### config.mk
export PLATFORM = ihp-sg13g2
export DESIGN_NAME = board_tile_writer
export DESIGN_NICKNAME = d
export VERILOG_FILES = /design/src/rtl/board_tile_writer.sv
export SDC_FILE = /design/constraint.sdc
export NUM_CORES = 2
export LEC_CHECK = 0
export ABC_AREA = 1
export BUFFER_PORTS_ARGS = -buffer_cell sg13g2_buf_4
export CORE_MARGIN = 17
export CORE_UTILIZATION = 46
export DETAILED_ROUTE_END_ITERATION = 10
export GPL_ROUTABILITY_DRIVEN = 0
export PLACE_DENSITY_LB_ADDON = 0.15
export SLEW_MARGIN = 20
export SYNTH_ARGS = -nofsm -noshare
export SYNTH_HDL_FRONTEND = slang
export SYNTH_SLANG_ARGS = --single-unit
### constraint.sdc
create_clock -name frame_clk -period 69 [get_ports frame_clk]
set_input_delay 20.7 -clock frame_clk [delete_from_list [all_inputs] [get_ports frame_clk]]
set_output_delay 20.7 -clock frame_clk [all_outputs]
set_load 0.005 [all_outputs]
### src/rtl/board_tile_writer.sv
// Playfield tile store plus the erase/redraw sequencer for the falling piece.
// One cell write per frame_clk; the VGA side reads the array combinationally.
module board_tile_writer #(
    parameter int unsigned BOARD_W = 10,
    parameter int unsigned BOARD_H = 20,
    parameter int unsigned COLOR_W = 4
) (
    input  logic               frame_clk,
    input  logic               Reset,
    input  logic [27:0]        block_x_pos_i,
    input  logic [27:0]        block_y_pos_i,
    input  logic [COLOR_W-1:0] block_color_i,
    input  logic               piece_locked_i,
    input  logic [6:0]         rd_x_i,
    input  logic [6:0]         rd_y_i,
    output logic [COLOR_W-1:0] rd_color_o,
    output logic               busy_o,
    output logic               draw_done_o
);

    localparam int unsigned NumCells = BOARD_W * BOARD_H;
    localparam int unsigned AddrW    = $clog2(NumCells);

    localparam logic [1:0] StIdle  = 2'd0;
    localparam logic [1:0] StErase = 2'd1;
    localparam logic [1:0] StDraw  = 2'd2;

    // Coordinate lane i of a packed 4 x 7-bit block vector.
    function automatic logic [6:0] lane(input logic [27:0] v, input logic [1:0] i);
        return v[7*i +: 7];
    endfunction

    logic [1:0]         state_q, state_d;
    logic [1:0]         idx_q, idx_d;
    logic [27:0]        lx_q, lx_d, ly_q, ly_d;
    logic [COLOR_W-1:0] lc_q, lc_d;
    logic [27:0]        sx_q, sx_d, sy_q, sy_d;
    logic [COLOR_W-1:0] sc_q, sc_d;
    logic               valid_q, valid_d;
    logic               lock_pend_q, lock_pend_d;
    logic               draw_done_q, draw_done_d;

    logic [COLOR_W-1:0] cells_q [NumCells];

    logic               change;
    logic               wr_req;
    logic               wr_en;
    logic [6:0]         wr_x, wr_y;
    logic [COLOR_W-1:0] wr_data;
    logic [AddrW-1:0]   wr_addr;
    logic               rd_in_range;
    logic [AddrW-1:0]   rd_addr;

    assign change = !valid_q
                  || (block_x_pos_i != lx_q)
                  || (block_y_pos_i != ly_q)
                  || (block_color_i != lc_q);

    always_comb begin
        state_d     = state_q;
        idx_d       = idx_q;
        lx_d        = lx_q;
        ly_d        = ly_q;
        lc_d        = lc_q;
        sx_d        = sx_q;
        sy_d        = sy_q;
        sc_d        = sc_q;
        valid_d     = valid_q;
        lock_pend_d = lock_pend_q;
        draw_done_d = 1'b0;
        wr_req      = 1'b0;
        wr_x        = '0;
        wr_y        = '0;
        wr_data     = '0;

        // A lock seen while sequencing is remembered for the next capture.
        if (piece_locked_i && (state_q != StIdle)) begin
            lock_pend_d = 1'b1;
        end

        case (state_q)
            StIdle: begin
                if (change) begin
                    sx_d        = block_x_pos_i;
                    sy_d        = block_y_pos_i;
                    sc_d        = block_color_i;
                    idx_d       = 2'd0;
                    lock_pend_d = 1'b0;
                    // Never erase cells that belong to a locked piece.
                    state_d     = (!valid_q || lock_pend_q || piece_locked_i) ? StDraw : StErase;
                end else if (piece_locked_i) begin
                    lock_pend_d = 1'b1;
                end
            end
            StErase: begin
                wr_req  = 1'b1;
                wr_x    = lane(lx_q, idx_q);
                wr_y    = lane(ly_q, idx_q);
                wr_data = '0;
                idx_d   = idx_q + 2'd1;
                if (idx_q == 2'd3) begin
                    state_d = StDraw;
                end
            end
            StDraw: begin
                wr_req  = 1'b1;
                wr_x    = lane(sx_q, idx_q);
                wr_y    = lane(sy_q, idx_q);
                wr_data = sc_q;
                idx_d   = idx_q + 2'd1;
                if (idx_q == 2'd3) begin
                    lx_d        = sx_q;
                    ly_d        = sy_q;
                    lc_d        = sc_q;
                    valid_d     = 1'b1;
                    draw_done_d = 1'b1;
                    state_d     = StIdle;
                end
            end
            default: begin
                state_d = StIdle;
                idx_d   = 2'd0;
            end
        endcase
    end

    // Off-board coordinates still take their cycle but write nothing.
    assign wr_en   = wr_req && (wr_x < 7'(BOARD_W)) && (wr_y < 7'(BOARD_H));
    assign wr_addr = AddrW'(wr_y) * AddrW'(BOARD_W) + AddrW'(wr_x);

    always_ff @(posedge frame_clk or posedge Reset) begin
        if (Reset) begin
            state_q     <= StIdle;
            idx_q       <= 2'd0;
            lx_q        <= '0;
            ly_q        <= '0;
            lc_q        <= '0;
            sx_q        <= '0;
            sy_q        <= '0;
            sc_q        <= '0;
            valid_q     <= 1'b0;
            lock_pend_q <= 1'b0;
            draw_done_q <= 1'b0;
        end else begin
            state_q     <= state_d;
            idx_q       <= idx_d;
            lx_q        <= lx_d;
            ly_q        <= ly_d;
            lc_q        <= lc_d;
            sx_q        <= sx_d;
            sy_q        <= sy_d;
            sc_q        <= sc_d;
            valid_q     <= valid_d;
            lock_pend_q <= lock_pend_d;
            draw_done_q <= draw_done_d;
        end
    end

    always_ff @(posedge frame_clk or posedge Reset) begin
        if (Reset) begin
            for (int i = 0; i < int'(NumCells); i++) begin
                cells_q[i] <= '0;
            end
        end else if (wr_en) begin
            cells_q[wr_addr] <= wr_data;
        end
    end

    assign rd_in_range = (rd_x_i < 7'(BOARD_W)) && (rd_y_i < 7'(BOARD_H));
    assign rd_addr     = AddrW'(rd_y_i) * AddrW'(BOARD_W) + AddrW'(rd_x_i);
    assign rd_color_o  = rd_in_range ? cells_q[rd_addr] : '0;

    assign busy_o      = (state_q != StIdle);
    assign draw_done_o = draw_done_q;

endmodule
==> metrics.csv <==
stage,metric,value,unit
routing,wire_per_inst,32.0,um
layout,design_area,104000,um^2
global_routing,antenna_found_initial,0,
floorplanning,tapcell.inserted,0,
pwr,p_leak,7.13,uW
global_routing,grt-ovfl-total,0,
cts,max-clock-path-buffers,4,
yosys,synth_nets,6726,
floorplanning,core_area,210000,um^2
critical_path,critPathMaxFanout,8,
layout,antenna_cells,0,
yosys,synth_cell_types,36,
timing,tns,0,ps
routing,highest_layer,Metal5,
timing,rsz0062_at_grt,no,
critical_path,setup.worst_path.class,input pin to primary output,
yosys,syn_inst,6649,
routing,wl,226000,um
status,violations,max-fanout violations,
cts,cts.sinks,927,
critical_path,r2r_cells,26,
routing,vias_per_cell,6.58,
layout,finalNetCount,7137,
timing,hold_slack,283,ps
timing,layout_min_cycle_time,44850,ps
placement,place_area,96100,um^2
floorplanning,dieHeight,494,um
routing,drtAntennaViolNets,0,
critical_path,cp_cell_sequence,buf_4 -> xnor2_1 -> o21ai_1 -> xnor2_1 -> inv_1 -> buf_1 -> buf_1 -> buf_1 -> nand2b_1 -> nand3_1 -> a21oi_1 -> o21ai_1 -> nand3_1 -> nand2_1 -> a21oi_1 -> buf_4,
critical_path,rr_startpoint,idx_q[0],
placement,hpwl,175000,um
yosys,yosys_warnings,1,
cts,cts_tree,done,
critical_path,max_stage_delay,730,ps
yosys,syn_area,97200,um^2
placement,place_worst_setup_slack,23990,ps
floorplanning,start_util,46.3,%
timing,period_share,65.0,%
yosys,syn_area_per_cell,14.6,um^2
timing,finalMaxSlewViolations,0,
min_path,hold_class,flip-flop to flip-flop,
min_path,min_to,cells_q[4],
routing,dr.pass1.iters,5,
placement,port_buffers,82,
pwr,swShare,38.4,%
pwr,p_int,1460,uW
routing,drc_errors,0,
yosys,ys_ff_latch,927,
floorplanning,top_level_ports,83,
pwr,power_frac_clock,23.5,%
cts,cts_inserted_buffers,165,
timing,worst_pin_slew,906,ps
cts,cts.clk_slew.worst_paths,20,ps
routing,dr_wl_metal3,105000,um
layout,layout-drive-gt1-share,4.99,%
critical_path,worst_setup_path_start_kind,input pin,
pwr,powerDensity,22.9,nW/um^2
routing,wl_metal2,112000,um
timing,relSlewSlack,63.9,%
critical_path,arrival,24150,ps
timing,finalHoldViolations,0,
routing,vias,46600,
timing,fmax,22.3,MHz
timing,fin_ws,24150,ps
floorplanning,num_rows,121,
yosys,yosysTopAreaCell,dfrbpq_1,
global_routing,grt_max_degree,17,
cts,cts-root-buf,buf_16,
cts,cts-resized-gates,0,
pwr,p_sw,915,uW
yosys,synth_top_cell_area_share,46.7,%
cts,clk_latency,410,ps
cts,cts.htree.levels,5,
routing,wl_metal4,9300,um
routing,drt-initial-drc-count,3046,
layout,syn2layout_area_growth,7.08,%
global_routing,grt_pass1_wl,341000,um
floorplanning,die_w,494,um
critical_path,r2r-end,cells_q[532],
pwr,worst_ir_drop_vdd,1010,uV
timing,skew,13.8,ps
cts,holdBufCountCts,0,
floorplanning,dieArea,244000,um^2
critical_path,cp_common_cell,buf_1,
timing,drv_fanout,1,
pwr,combPwrFrac,38.2,%
min_path,min-delay-start,cells_q[4],
flow_run,maxCapViolCount,0,
yosys,yosys-top-cells-area,"dfrbpq_1, nand2_1, nand3_1, a21oi_1, buf_8",
status,status,finished with violations,
critical_path,end_kind,primary output,
cts,post-cts-setup-buffers,0,
critical_path,r2r_slack,64480,ps
global_routing,first_global_vias,46900,
yosys,synth_flop_cell,dfrbpq_1,
critical_path,required,48300,ps
global_routing,track_usage,11.7,%
timing,setup_viol,0,
yosys,seq_area_frac_synth,46.7,%
critical_path,cp_slowest_cell,xnor2_1,
pwr,power_frac_seq,38.3,%
pwr,p_total,2380,uW
min_path,worstHoldPathCells,2,
-- power groups by stage --
stage | logic [uW] | registers [uW] | clock network [uW]
finish | 909 | 913 | 560
global route | 993 | 920 | 577
CTS | 900 | 913 | 554
detailed placement | 897 | 918 | 0
global placement | 895 | 918 | 0
floorplan | 873 | 942 | 0
-- synth_stat cells, types with 135 or more instances --
cell      number
nand3_1      881
mux2_1       135
o21ai_1      330
nand2_1     2001
dfrbpq_1     927
nand4_1      188
buf_8        161
nor2b_1      299
a21oi_1      452
buf_1        306
nor2_1       221
buf_2        265
-- through the flow --
step	cells	utilization, %
finish	7071	49.6
global route	7071	49.6
CTS	7071	49.6
detailed placement	6893	45.7
global placement	6893	45.7
floorplan	6649	-
-- state kept, by name, summed over array words and instances, names as in the netlist --
signal       flops
cells_q        800
draw_done_o      1
idx_q            2
lc_q             4
lock_pend_q      1
lx_q            28
ly_q            28
sc_q             4
state_q          2
sx_q            28
sy_q            28
valid_q          1
-- cell families (layout without fill, tap and decap cells) --
family                 Yosys count  in the layout  synth area share (%)
AND/OR/NAND/NOR               3832           3832                  32.3
flip-flops                     927            927                  46.7
buffers and inverters          898           1320                  10.1
AO/OA/AOI/OAI                  807            807                  7.61
multiplexers                   135            135                  2.52
XOR/XNOR                        50             50                 0.746
-- worst max-delay path, delay by kind of cell --
| kind | cells | cell delay (ps) |
|---|---|---|
| XOR/XNOR | 2 | 850 |
| AO/OA/AOI/OAI | 4 | 560 |
| buffers and inverters | 6 | 1460 |
| AND/OR/NAND/NOR | 4 | 580 |
-- layer usage --
layer,GRT usage [%],up-vias
Metal1,-,23400
Metal5,0.0194,-
Metal2,27.7,21900
Metal3,19.7,1244
Metal4,0.309,19
-- cell type report --
class	instances	area (um^2)
sequential	927	45400
timing repair buffer	1007	7900
multi-input combinational	4824	42000
inverter	135	780
clock buffer	177	8030
fill	12300	106000
clock inverter	1	5.44
-- layout by cell type (no fill, tap or decap), types with 31 or more instances in the layout --
| cell | instances |
|---|---|
| mux2_1 | 135 |
| nand2_1 | 2001 |
| nand2_2 | 48 |
| nor2b_1 | 299 |
| nor2_1 | 221 |
| nand3_1 | 881 |
| xnor2_1 | 31 |
| buf_4 | 82 |
| a21oi_1 | 452 |
| dfrbpq_1 | 927 |
| nand4_1 | 188 |
| nand2b_1 | 118 |
| buf_16 | 177 |
| buf_1 | 925 |
| inv_1 | 125 |
| o21ai_1 | 330 |
-- worst max path at each step --
stage / start / endpoint / slack [ps]
floorplan: rd_y_i[3] / rd_color_o[0] / 26150
global route: rd_y_i[1] / rd_color_o[0] / 23760
global placement: rd_y_i[1] / rd_color_o[0] / 23960
finish: rd_y_i[1] / rd_color_o[2] / 24150
CTS: rd_y_i[1] / rd_color_o[0] / 23980
detailed placement: rd_y_i[1] / rd_color_o[0] / 23990
(Power assumes the default switching activity.)
